$ cat config.mk
export PLATFORM = ihp-sg13g2
export DESIGN_NAME = snake_body_queue
export DESIGN_NICKNAME = d
export VERILOG_FILES = /design/src/rtl/snake_body_queue.sv
export SDC_FILE = /design/constraint.sdc
export NUM_CORES = 1
export LEC_CHECK = 0
export BUFFER_PORTS_ARGS = -buffer_cell sg13g2_buf_4
export CORE_UTILIZATION = 54
export DETAILED_ROUTE_END_ITERATION = 8
export HOLD_SLACK_MARGIN = 0.12
export PLACE_DENSITY = 0.75
export SYNTH_ARGS = -nofsm -noshare
export SYNTH_HDL_FRONTEND = slang
export SYNTH_SLANG_ARGS = --single-unit
$ cat constraint.sdc
create_clock -name clk -period 2.7 [get_ports clk]
set_input_delay 0.675 -clock clk [delete_from_list [all_inputs] [get_ports clk]]
set_output_delay 0.675 -clock clk [all_outputs]
set_load 0.1 [all_outputs]
$ cat src/rtl/snake_body_queue.sv
// Snake segment list kept as a circular coordinate buffer; drives the snake_map step
// interface and decides game over from wall and self-hit checks.
//
// state | meaning
// IDLE  | waiting for start, body holds the single start cell
// RUN   | stepping on every tick
// DEAD  | collision seen; waiting for start to reinitialise
module snake_body_queue #(
  parameter int GRID_W  = 8,
  parameter int GRID_H  = 6,
  parameter int XW      = 3,
  parameter int YW      = 3,
  parameter int MAX_LEN = 16,
  parameter int LW      = 5,
  parameter int START_X = 2,
  parameter int START_Y = 2
) (
  input  logic             clk,
  input  logic             reset,
  input  logic             start,
  input  logic             tick,
  input  logic             eat,
  input  logic             dir_valid,
  input  logic [1:0]       dir_in,
  input  logic             self_hit_now,
  output logic             map_tick,
  output logic             map_eat,
  output logic [XW+YW-1:0] head_xy,
  output logic [XW+YW-1:0] tail_xy,
  output logic [XW-1:0]    next_x,
  output logic [YW-1:0]    next_y,
  output logic             will_pop,
  output logic [LW-1:0]    length,
  output logic             running,
  output logic             game_over
);

  localparam int PW = $clog2(MAX_LEN);
  localparam int CW = XW + YW;

  typedef enum logic [1:0] {IDLE, RUN, DEAD} state_t;

  state_t          state, state_nxt;
  logic [CW-1:0]   body [MAX_LEN];
  logic [PW-1:0]   rd_ptr, wr_ptr;
  logic [LW-1:0]   len;
  logic [1:0]      dir, pending_dir, step_dir;
  logic            dir_ok, wall_hit, in_run, step_ok, collide, reinit;
  logic [XW:0]     hx_w, nx_w;
  logic [YW:0]     hy_w, ny_w;

  assign in_run = (state == RUN);
  // a 180-degree request is judged against the committed direction, not the pending one
  assign dir_ok   = dir_valid && (dir_in != (dir ^ 2'd2));
  assign step_dir = dir_ok ? dir_in : pending_dir;

  assign head_xy = body[wr_ptr - PW'(1)];
  assign tail_xy = body[rd_ptr];
  assign hx_w    = {1'b0, head_xy[CW-1:YW]};
  assign hy_w    = {1'b0, head_xy[YW-1:0]};

  always_comb begin
    nx_w = hx_w;
    ny_w = hy_w;
    case (step_dir)
      2'd0: ny_w = hy_w - (YW+1)'(1);
      2'd1: nx_w = hx_w + (XW+1)'(1);
      2'd2: ny_w = hy_w + (YW+1)'(1);
      default: nx_w = hx_w - (XW+1)'(1);
    endcase
  end

  // a step below zero wraps to a large unsigned value, so one compare covers both edges
  assign wall_hit = (nx_w >= (XW+1)'(GRID_W)) || (ny_w >= (YW+1)'(GRID_H));
  assign next_x   = nx_w[XW-1:0];
  assign next_y   = ny_w[YW-1:0];

  assign map_eat   = eat && (len < LW'(MAX_LEN));
  assign will_pop  = ~map_eat;
  assign map_tick  = tick && in_run && !wall_hit;
  assign step_ok   = map_tick && !self_hit_now;
  assign collide   = tick && in_run && (wall_hit || self_hit_now);
  assign reinit    = start && (state == DEAD);
  assign length    = len;
  assign running   = in_run;
  assign game_over = (state == DEAD);

  always_comb begin
    state_nxt = state;
    case (state)
      IDLE:    if (start) state_nxt = RUN;
      RUN:     if (collide) state_nxt = DEAD;
      DEAD:    if (start) state_nxt = RUN;
      default: state_nxt = IDLE;
    endcase
  end

  always_ff @(posedge clk) begin
    if (reset) state <= IDLE;
    else       state <= state_nxt;
  end

  always_ff @(posedge clk) begin
    if (reset || reinit) begin
      body[0]     <= {XW'(START_X), YW'(START_Y)};
      rd_ptr      <= '0;
      wr_ptr      <= PW'(1);
      len         <= LW'(1);
      dir         <= 2'd1;
      pending_dir <= 2'd1;
    end else begin
      if (dir_ok) pending_dir <= dir_in;
      if (step_ok) begin
        body[wr_ptr] <= {next_x, next_y};
        wr_ptr       <= wr_ptr + PW'(1);
        dir          <= step_dir;
        pending_dir  <= step_dir;
        if (will_pop) rd_ptr <= rd_ptr + PW'(1);
        else          len    <= len + LW'(1);
      end
    end
  end

endmodule

==> results of run 1 <==
[cell usage in the layout (no fill, tap or decap), types with 3 or more instances in the layout]
cell type	n
tiehi	119
buf_1	77
and3_1	4
nor2b_1	8
buf_4	34
o21ai_1	20
nand2_1	28
and2_1	12
buf_2	32
nor2_2	3
a21oi_2	5
nand2_2	5
nor4_2	10
buf_8	45
nand3b_1	5
dfrbpq_2	3
a22oi_1	8
mux4_1	40
or4_1	3
a21oi_1	17
nand3_1	15
nand2b_1	14
buf_16	19
nor3_1	11
inv_2	4
nor3_2	4
nand4_1	10
or4_2	3
or2_1	6
or3_1	6
a21o_1	8
inv_1	25
nor2_1	25
dfrbpq_1	116
xnor2_1	10
mux2_1	109
a221oi_1	5
xor2_1	6
[cell families (layout without fill, tap and decap cells)]
| kind of cell | Yosys count | count (layout) | share of synthesized area [%] |
|---|---|---|---|
| and+or+nand+nor | 180 | 180 | 14.07 |
| muxes | 149 | 149 | 27.80 |
| DFF | 119 | 119 | 46.28 |
| buffers and inverters | 71 | 236 | 4.710 |
| AOI/OAI and AO/OA | 64 | 64 | 5.240 |
| xor gates and xnor gates | 16 | 16 | 1.844 |
| other | 1 | 119 | 0.05761 |
[worst max-delay path, stage by stage (launching register included)]
cell      delay (ps)
dfrbpq_2         210
or3_1            240
xnor2_1          150
buf_1            100
buf_2             80
nor3_1            50
nor4_2           150
buf_2            140
a21oi_2           50
a221oi_1         220
nand2_2          100
nor2_2            90
buf_8            120
[per-stage QoR]
step / instances / TNS [ps] / util (%) / area [sq um] / hold WS [ps]
after CTS: 870 / -14.50 / 69.82 / 16060 / 317.7
final: 883 / -154.5 / 71.25 / 16390 / 314.3
after detailed placement: 789 / -932.0 / 61.57 / 14170 / 310.4
after global routing: 883 / -1246 / 71.25 / 16390 / 339.7
after floorplan: 718 / -12360 / - / 13620 / 288.0
after global placement: 789 / 0 / 61.57 / 14170 / 289.9
[final timing paths]
kind,startpoint,end
worst max-delay path,wr_ptr[2],map_tick
worst min-delay path,length[4],length[4]
worst max register to register,wr_ptr[2],body[2][1]
worst min register to register,length[4],length[4]
[layout make-up]
type,instances,share of cell area (%)
clock buffers,49,9.176
clock inverters,9,0.2989
inverters,20,0.7084
multi-input cells,409,38.20
flip-flops and latches,119,35.60
tie cells,119,5.269
repair buffers,158,10.75
[flip-flops by register name, indices dropped and copies added, names as in the netlist, named ones only]
| signal | count |
|---|---|
| body | 96 |
| length | 5 |
| rd_ptr | 4 |
| wr_ptr | 4 |
| dir | 2 |
| pending_dir | 2 |
| state | 2 |
[repair_timing]
| item | 4_1_cts | 5_1_grt |
|---|---|---|
| pin swaps | 21 | 23 |
| setup endpoints to repair | 6 | 95 |
| resized for setup | 39 | 38 |
| setup buffers | 23 | 17 |
[metal layers]
metal | GRT usage, % | routed length [microns]
Metal5 | 0 | 4
Metal4 | 0.8825 | 1855
Metal3 | 16.46 | 12020
Metal2 | 25.92 | 13560
[report_power, final]
| group | internal [W] | total [W] | switching (W) |
|---|---|---|---|
| clock | 0.00176 | 0.00248 | 0.000718 |
| sequential | 0.00244 | 0.00247 | 0.0000272 |
| combinational | 0.000202 | 0.000513 | 0.000310 |
==> qor.yml, run 1 <==
clkTransAtPathRegs_ps: 20
worst_setup_path_start_kind: "flip-flop"
yosys-top-cells-area: "dfrbpq_1 46%, mux2_1 16%, mux4_1 12%"
cp_max_fo: 7
regArea_sq_um: 5835
drive_gt1_share_pct: 19.48
yosysSeqAreaShare_pct: 46.28
clk_latency_ps: 380
initial_core_util_pct: 54.76
min_period_ps: 2756
report.final.slew_viol_count: 0
port_buffers: 36
r2r_slack_ps: 100
critPathRequiredTime_ps: 2030
worst_pin_slew_ps: 390.8
path_class: "flip-flop to output port"
antenna_found_initial: 0
dp_slack_ps: -91.36
crit_path_end_kind: "output port"
dieArea_sq_um: 35240
reg2reg_depth: 16
cts_buffer_depth: 3
numCtsBuffers: 49
design.core.area_sq_um: 23010
grt_max_degree: 17
synth.most_common_cell: "dfrbpq_1"
io_pins: 37
layout.nets: 885
diodes: 0
cap_violations: 0
hold_depth: 2
slew_headroom_pct: 84.41
synth.top_cells.by_count: "119 x dfrbpq_1, 109 x mux2_1, 40 x mux4_1"
grtUsageTotal_pct: 10.53
cts_num_sinks: 119
rsz0062_at_grt: "true"
avgSynthCellArea_sq_um: 21.00
violations: "fanout limit, setup timing"
viasPerCell: 6.498
ant_nets: 0
fill_cells: 937
finalClockSkew_ps: 20.90
gp_congestion: 0.5225
grt-ovfl-total: 0
taps: 0
yosys_warnings: 1
layout_setup_ws_ps: -55.89
num_rows: 40
route.detailed.drc: 0
finalHoldViolCount: 0
power_density_nw_per_um2: 333.2
yosys.area.top_type: "dfrbpq_1"
drv_fanout: 1
netlist_instances: 600
ctsRootBufferMaster: "buf_8"
irDropWorstVdd_v: 0.003177
max_clock_freq_mhz: 362.9
yosysTopAreaCellShare_pct: 46.28
die_h_microns: 187.7
post-route-period-util_pct: 102.1
outcome: "finished with violations"
htreeDepth: 5
place_hpwl_microns: 20770
yosysUniqueCellTypes: 35
wl_microns: 27440
min_path_type: "flip-flop to flip-flop"
syn-cell-area_sq_um: 12600
area_growth_pct: 30.12
dominantRegCellSynth: "dfrbpq_1"
cts_tree: "done"
grt_pass1_wl_microns: 42110
leakagePower_nw: 551.2
ys_ff_latch: 119
multiInputGateArea_sq_um: 6261
die_x_microns: 187.7
final-setup-viol-count: 4
routedWlPerCell_microns: 31.07
grt_pass1_vias: 5910
dr.first_iter.drc_count: 486
dr.pass1.iters: 5
power_w: 0.005462
dr_total_vias: 5738
cp.arrival_ps: 2080
cts_hold_buf: 0
No activity file was read; power rests on OpenSTA's default activity.
==> run 2: changes to the inputs <==
ABC_AREA = 1   (was unset)
PLACE_DENSITY = 0.74   (was 0.75)
==> qor.yml, run 2 <==
yosysUniqueCellTypes: 35
grtUsageTotal_pct: 11.72
rsz0062_at_grt: "true"
swShare_pct: 19.23
final-setup-viol-count: 3
ys_ff_latch: 119
place_area_sq_um: 15190
power_density_nw_per_um2: 301.0
p_switching_w: 0.001032
layout_setup_ws_ps: -69.02
finalHoldViolCount: 0
drive_gt1_share_pct: 16.94
dieArea_sq_um: 37060
cp.arrival_ps: 2090
layout.nets: 1336
path_class: "flip-flop to output port"
die_h_microns: 192.5
yosys-top-cells-area: "dfrbpq_1 44%, nand2_1 16%, nand3_1 13%"
ant_nets: 0
cap_violations: 0
place_inst: 1212
diodes: 0
slew_headroom_pct: 89.89
syn-cell-area_sq_um: 13400
route.detailed.drc: 0
clock_power_share_pct: 46.2
worst_pin_slew_ps: 253.4
post-route-period-util_pct: 102.6
internal_power_w: 0.004334
rr_startpoint: "wr_ptr[1]"
startpoint: "wr_ptr[1]"
yosysSeqAreaShare_pct: 43.52
fin_area_sq_um: 17830
largest_reg_flops: 96
ctsRootBufferMaster: "buf_8"
p_comb_share_pct: 8.5
cts_num_sinks: 119
min_period_ps: 2769
io_pins: 37
clkTransAtPathRegs_ps: 20
clk_latency_ps: 370
finalClockSkew_ps: 9.633
top_register: "body"
worst_setup_path_start_kind: "flip-flop"
wl_microns: 33100
grt_pass1_vias: 7503
irDropWorstVdd_v: 0.009749
grt-ovfl-total: 0
layoutNonFillerInstCount: 1334
viasPerCell: 5.975
htreeDepth: 5
antenna_found_initial: 0
outcome: "finished with violations"
violations: "fanout limit, setup timing"
final_cell_mix: "266 x nand2_1, 198 x nand3_1, 135 x buf_1"
cp_max_fo: 6
area_growth_pct: 33.09
layout_commonest_cell: "nand2_1"
design.core.area_sq_um: 24330
cts_buffer_depth: 3
dr_total_vias: 7971
seq_power_share_pct: 45.3
critPathCapture: "map_tick"
report.final.slew_viol_count: 0
yosysTopAreaCellShare_pct: 43.52
dominantRegCellSynth: "dfrbpq_1"
min_path_type: "flip-flop to flip-flop"
cts_tree: "done"
crit_path_end_kind: "output port"
synth.most_common_cell: "nand2_1"
gp_congestion: 0.4812
initial_core_util_pct: 55.07
avgSynthCellArea_sq_um: 13.48
r2r_slack_ps: 0
drv_fanout: 1
netlist_instances: 994
port_buffers: 36
routedWlPerCell_microns: 24.81
place_hpwl_microns: 23810
crit-reg2reg-capture: "body[5][2]"
dr.pass1.iters: 5
num_rows: 41
taps: 0
critPathRequiredTime_ps: 2030
die_x_microns: 192.5
yosys_warnings: 1
grt_pass1_wl_microns: 49560
grt_max_degree: 17
dr.first_iter.drc_count: 753
synth.top_cells.by_count: "287 x nand2_1, 198 x nand3_1, 119 x dfrbpq_1"
max_clock_freq_mhz: 361.1
reg2reg_depth: 25
numCtsBuffers: 49
yosys.area.top_type: "dfrbpq_1"
leakagePower_nw: 540.2
==> run 2: cell types whose count changed after synthesis, sizes merged, moves of 8 or more <==
cell   before  now
inv        20   69
buf        51   80
and2       13    2
nor4       12    4
o21ai      20   54
mux4       40    0
nand2      33  299
mux2      109    1
a21oi      22   53
a22oi       8   31
nand3      15  198
==> run 2: cell families (layout without fill, tap and decap cells) <==
| group | count (synthesis) | in the layout | synth area share, % |
|---|---|---|---|
| AND/OR/NAND/NOR | 570 | 570 | 35.18 |
| buffers and inverters | 149 | 371 | 9.645 |
| AO/OA/AOI/OAI | 141 | 141 | 10.06 |
| flip-flops | 119 | 119 | 43.52 |
| XOR/XNOR | 13 | 13 | 1.409 |
| other | 1 | 119 | 0.05418 |
| multiplexers | 1 | 1 | 0.1355 |
==> run 2: metal layers <==
layer / vias up / wire (microns) / global-route usage, %
Metal1: 3954 / - / -
Metal2: 3600 / 16400 / 29.29
Metal3: 410 / 13670 / 17.96
Metal4: 7 / 2962 / 0.9161
Metal5: - / 61 / 0
==> run 2: how the worst min path moves through the flow <==
stage                      from           to  slack, ps  depth (start not counted)
finish              body[14][4]  body[14][4]        290                          2
global route        body[13][4]  body[13][4]        310                          2
CTS                 body[13][4]  body[13][4]        290                          2
detailed placement  body[13][4]  body[13][4]        290                          2
global placement    body[14][4]  body[14][4]        280                          2
floorplan           body[13][3]  body[13][3]        270                          2
==> run 2: metrics by stage <==
stage          setup TNS [ps]  hold slack [ps]  power [W]  util, %  setup WS, ps
3_5_place_dp           -106.4            286.8   0.002827    62.46        -32.26
6_report               -112.3            293.3   0.005366    73.29        -69.02
4_1_cts                -32.40            293.7   0.005320    70.34        -16.91
2_1_floorplan          -651.2            271.4   0.002717        -        -56.74
5_1_grt                -11520            309.3   0.005492    73.29        -200.1
3_3_place_gp                0            283.8   0.002824    62.46         26.26
==> run 2: layout make-up <==
| cell class | count | area [sq um] |
|---|---|---|
| timing repair buffer | 244 | 2771 |
| tie | 119 | 863.7 |
| inverter | 69 | 419.1 |
| multi-input combinational | 725 | 6387 |
| sequential | 119 | 5835 |
| fill | 1092 | 6497 |
| clock inverter | 9 | 48.99 |
| clock buffer | 49 | 1504 |
==> run 2: power by group through the flow <==
stage | registers [W] | clock network (W) | logic [W]
finish | 0.00243 | 0.00248 | 0.000456
CTS | 0.00243 | 0.00249 | 0.000407
global route | 0.00243 | 0.00258 | 0.000483
global placement | 0.00245 | 0 | 0.000377
floorplan | 0.00244 | 0 | 0.000274
detailed placement | 0.00245 | 0 | 0.000380
==> run 2: worst max-delay path, stage by stage (launching register included) <==
cell and delay, ps:
dfrbpq_2 210, buf_1 90, nor2_2 80, buf_2 110, buf_2 90, nand2_2 40, nand2_1 50, nor2_2 40
nand2_1 40, nand3_1 140, nand2_2 80, nand2_2 80, nand3_1 80, buf_1 90, nand3_1 70, nand2_1 50
nand2_1 60, nand2_2 50, and3_2 170, buf_16 100
==> run 2: timing repair <==
action / in CTS / in global routing
pin swaps: 21 / 35
gates resized for setup: 30 / 68
setup buffers: 25 / 40
hold buffers: 0 / 0
hold endpoints to repair: 0 / 0
endpoints found under the setup margin: 9 / 99
==> run 3: changes to the inputs <==
--- a/config.mk
+++ b/config.mk
@@ -7,9 +7,10 @@
 export LEC_CHECK = 0
 export ABC_AREA = 1
+export ABC_CLOCK_PERIOD_IN_PS = 2700
 export BUFFER_PORTS_ARGS = -buffer_cell sg13g2_buf_4
-export CORE_UTILIZATION = 54
+export CORE_UTILIZATION = 30
 export DETAILED_ROUTE_END_ITERATION = 8
 export HOLD_SLACK_MARGIN = 0.12
-export PLACE_DENSITY = 0.74
+export PLACE_DENSITY = 0.46
 export SYNTH_ARGS = -nofsm -noshare
 export SYNTH_HDL_FRONTEND = slang
==> constraint.sdc (replaced) <==
create_clock -name clk -period 2.7 [get_ports clk]
set_input_delay 0.54 -clock clk [delete_from_list [all_inputs] [get_ports clk]]
set_output_delay 0.54 -clock clk [all_outputs]
set_load 0.1 [all_outputs]
==> qor.yml, run 3 (same netlist as run 2, synthesis figures left out) <==
outcome: "finished with violations"
violations: "fanout limit"
cts_tree: "done"
port_buffers: 36
min_path_type: "flip-flop to flip-flop"
path_cells: "inv_4 > nor2_2 > buf_8 > buf_4 > a21oi_1 > nand3_1 > nand3_1 > nand2_2 > nand3_1 > nand2_2 > nand4_1 > nand3_1 > buf_1 > and3_2 > buf_16"
drv_fanout: 1
viasPerCell: 5.668
grt_max_degree: 17
leakagePower_nw: 1714
cts_hold_buf: 0
cp_max_fo: 8
power_density_nw_per_um2: 301.3
reg2reg_depth: 23
grt-ovfl-total: 0
dr.pass1.iters: 5
irDropWorstVdd_v: 0.01224
max_clock_freq_mhz: 372.5
cap_violations: 0
antenna_found_initial: 0
die_h_microns: 246.3
rsz0062_at_grt: "true"
gp_congestion: 0.4656
min_period_ps: 2685
finalHoldViolCount: 0
critPathMaxStageDelay_ps: 250
area_growth_pct: 33.37
cts_buffer_depth: 3
dr_total_vias: 7556
post-route-period-util_pct: 99.44
diodes: 0
final_cell_mix: "280 x nand2_1, 198 x nand3_1, 119 x tiehi"
ctsRootBufferMaster: "buf_8"
critPathCapture: "map_tick"
dr.first_iter.drc_count: 394
rr_startpoint: "wr_ptr[0]"
drive_gt1_share_pct: 16.58
routedWlPerCell_microns: 26.96
crit-reg2reg-capture: "body[10][4]"
top_register: "body"
critPathRequiredTime_ps: 2160
htreeDepth: 5
route.detailed.drc: 0
dr_wl_metal4_microns: 810
path_class: "flip-flop to output port"
worst_setup_path_start_kind: "flip-flop"
num_rows: 55
largest_reg_flops: 96
die_x_microns: 246.3
cts_num_sinks: 119
ant_nets: 0
utilization_pct: 40.78
grt_pass1_wl_microns: 53850
dieArea_sq_um: 60670
grt_pass1_vias: 7592
slew_headroom_pct: 89.10
place_hpwl_microns: 27240
finalClockSkew_ps: 10.57
crit_path_end_kind: "output port"
report.final.slew_viol_count: 0
grtUsageTotal_pct: 7.872
swShare_pct: 19.50
p_comb_share_pct: 8.2
cp_slowest_cell: "dfrbpq_2"
place_area_sq_um: 15590
internal_power_w: 0.004332
startpoint: "wr_ptr[0]"
p_switching_w: 0.001050
fin_area_sq_um: 17870
layout_commonest_cell: "nand2_1"
clkTransAtPathRegs_ps: 30
cp_common_cell: "nand3_1"
design.core.area_sq_um: 43810
layout.nets: 1334
worst_pin_slew_ps: 273.3
final-setup-viol-count: 0
clock_power_share_pct: 46.7
numCtsBuffers: 49
io_pins: 37
taps: 0
clk_latency_ps: 380
dr_wl_metal3_microns: 16850
cp.arrival_ps: 2140
r2r_slack_ps: 30
wl_microns: 35940
wl_metal2_microns: 18230
seq_power_share_pct: 45.1
initial_core_util_pct: 30.58
==> run 3: cell types whose count changed in the layout (fill, tap and decap cells not counted), moves of 2 or more <==
cell	before	now
a21oi_2	2	0
inv_2	5	2
buf_16	21	18
nor2_2	13	8
buf_2	35	31
nand2_1	266	280
nand2_2	33	19
nor2_1	16	21
a21oi_1	51	53
buf_8	60	67
buf_1	135	114
inv_1	68	71
buf_4	42	62
==> run 3: how the worst min path moves through the flow <==
stage | start | to | cells after the start
floorplan | body[13][3] | body[13][3] | 2
global placement | body[4][4] | body[4][4] | 2
detailed placement | body[4][4] | body[4][4] | 2
CTS | reset | state[0] | 2
global route | reset | state[0] | 2
finish | body[4][4] | body[4][4] | 2
==> run 3: metal layers <==
layer   up-vias  part of all wire (%)  track usage (%)
Metal5        -                  0.13                0
Metal4        4                   2.3                0
Metal3      151                    47            13.50
Metal2     3460                    51            18.45
Metal1     3941                     -                -
==> run 3: what timing repair did <==
item	4_1_cts	5_1_grt
resized for setup	44	20
setup buffers	13	32
endpoints found under the setup margin	5	116
pin swaps	16	23
==> run 3: critical path: cells and delay by family (launching register included) <==
family / cells / cell delay, ps
and+or+nand+nor: 9 / 980
buffers and inverters: 5 / 460
DFF: 1 / 250
AOI/OAI and AO/OA: 1 / 80
==> run 3: area by class of cell <==
cell class	instances	area [sq um]
Clock buffer	50	1511
Multi-Input combinational cell	725	6301
Fill cell	2857	25940
Timing Repair Buffer	242	2894
Clock inverter	9	48.99
Sequential cell	119	5833
Inverter	69	413.7
Tie cell	119	863.7
==> run 3: per-stage QoR <==
step                      hold WS [ps]  cells  TNS, ps  setup WS (ps)  power, W
after floorplan                  271.4   1112   -235.2         -11.76  0.002714
after global placement           287.3   1231   -14.27         -13.58  0.002841
after detailed placement         286.5   1231        0          40.12  0.002840
after CTS                        273.4   1302        0          2.231  0.005381
after global routing             274.8   1333   -13720         -170.1  0.005547
final                            291.2   1333        0          15.16  0.005384
==> run 3: power groups by stage <==
stage          logic (W)  clock network (W)  registers, W
2_1_floorplan   0.000272                  0       0.00244
3_3_place_gp    0.000394                  0       0.00245
3_5_place_dp    0.000393                  0       0.00245
4_1_cts         0.000418            0.00253       0.00243
5_1_grt         0.000481            0.00264       0.00243
6_report        0.000443            0.00251       0.00243
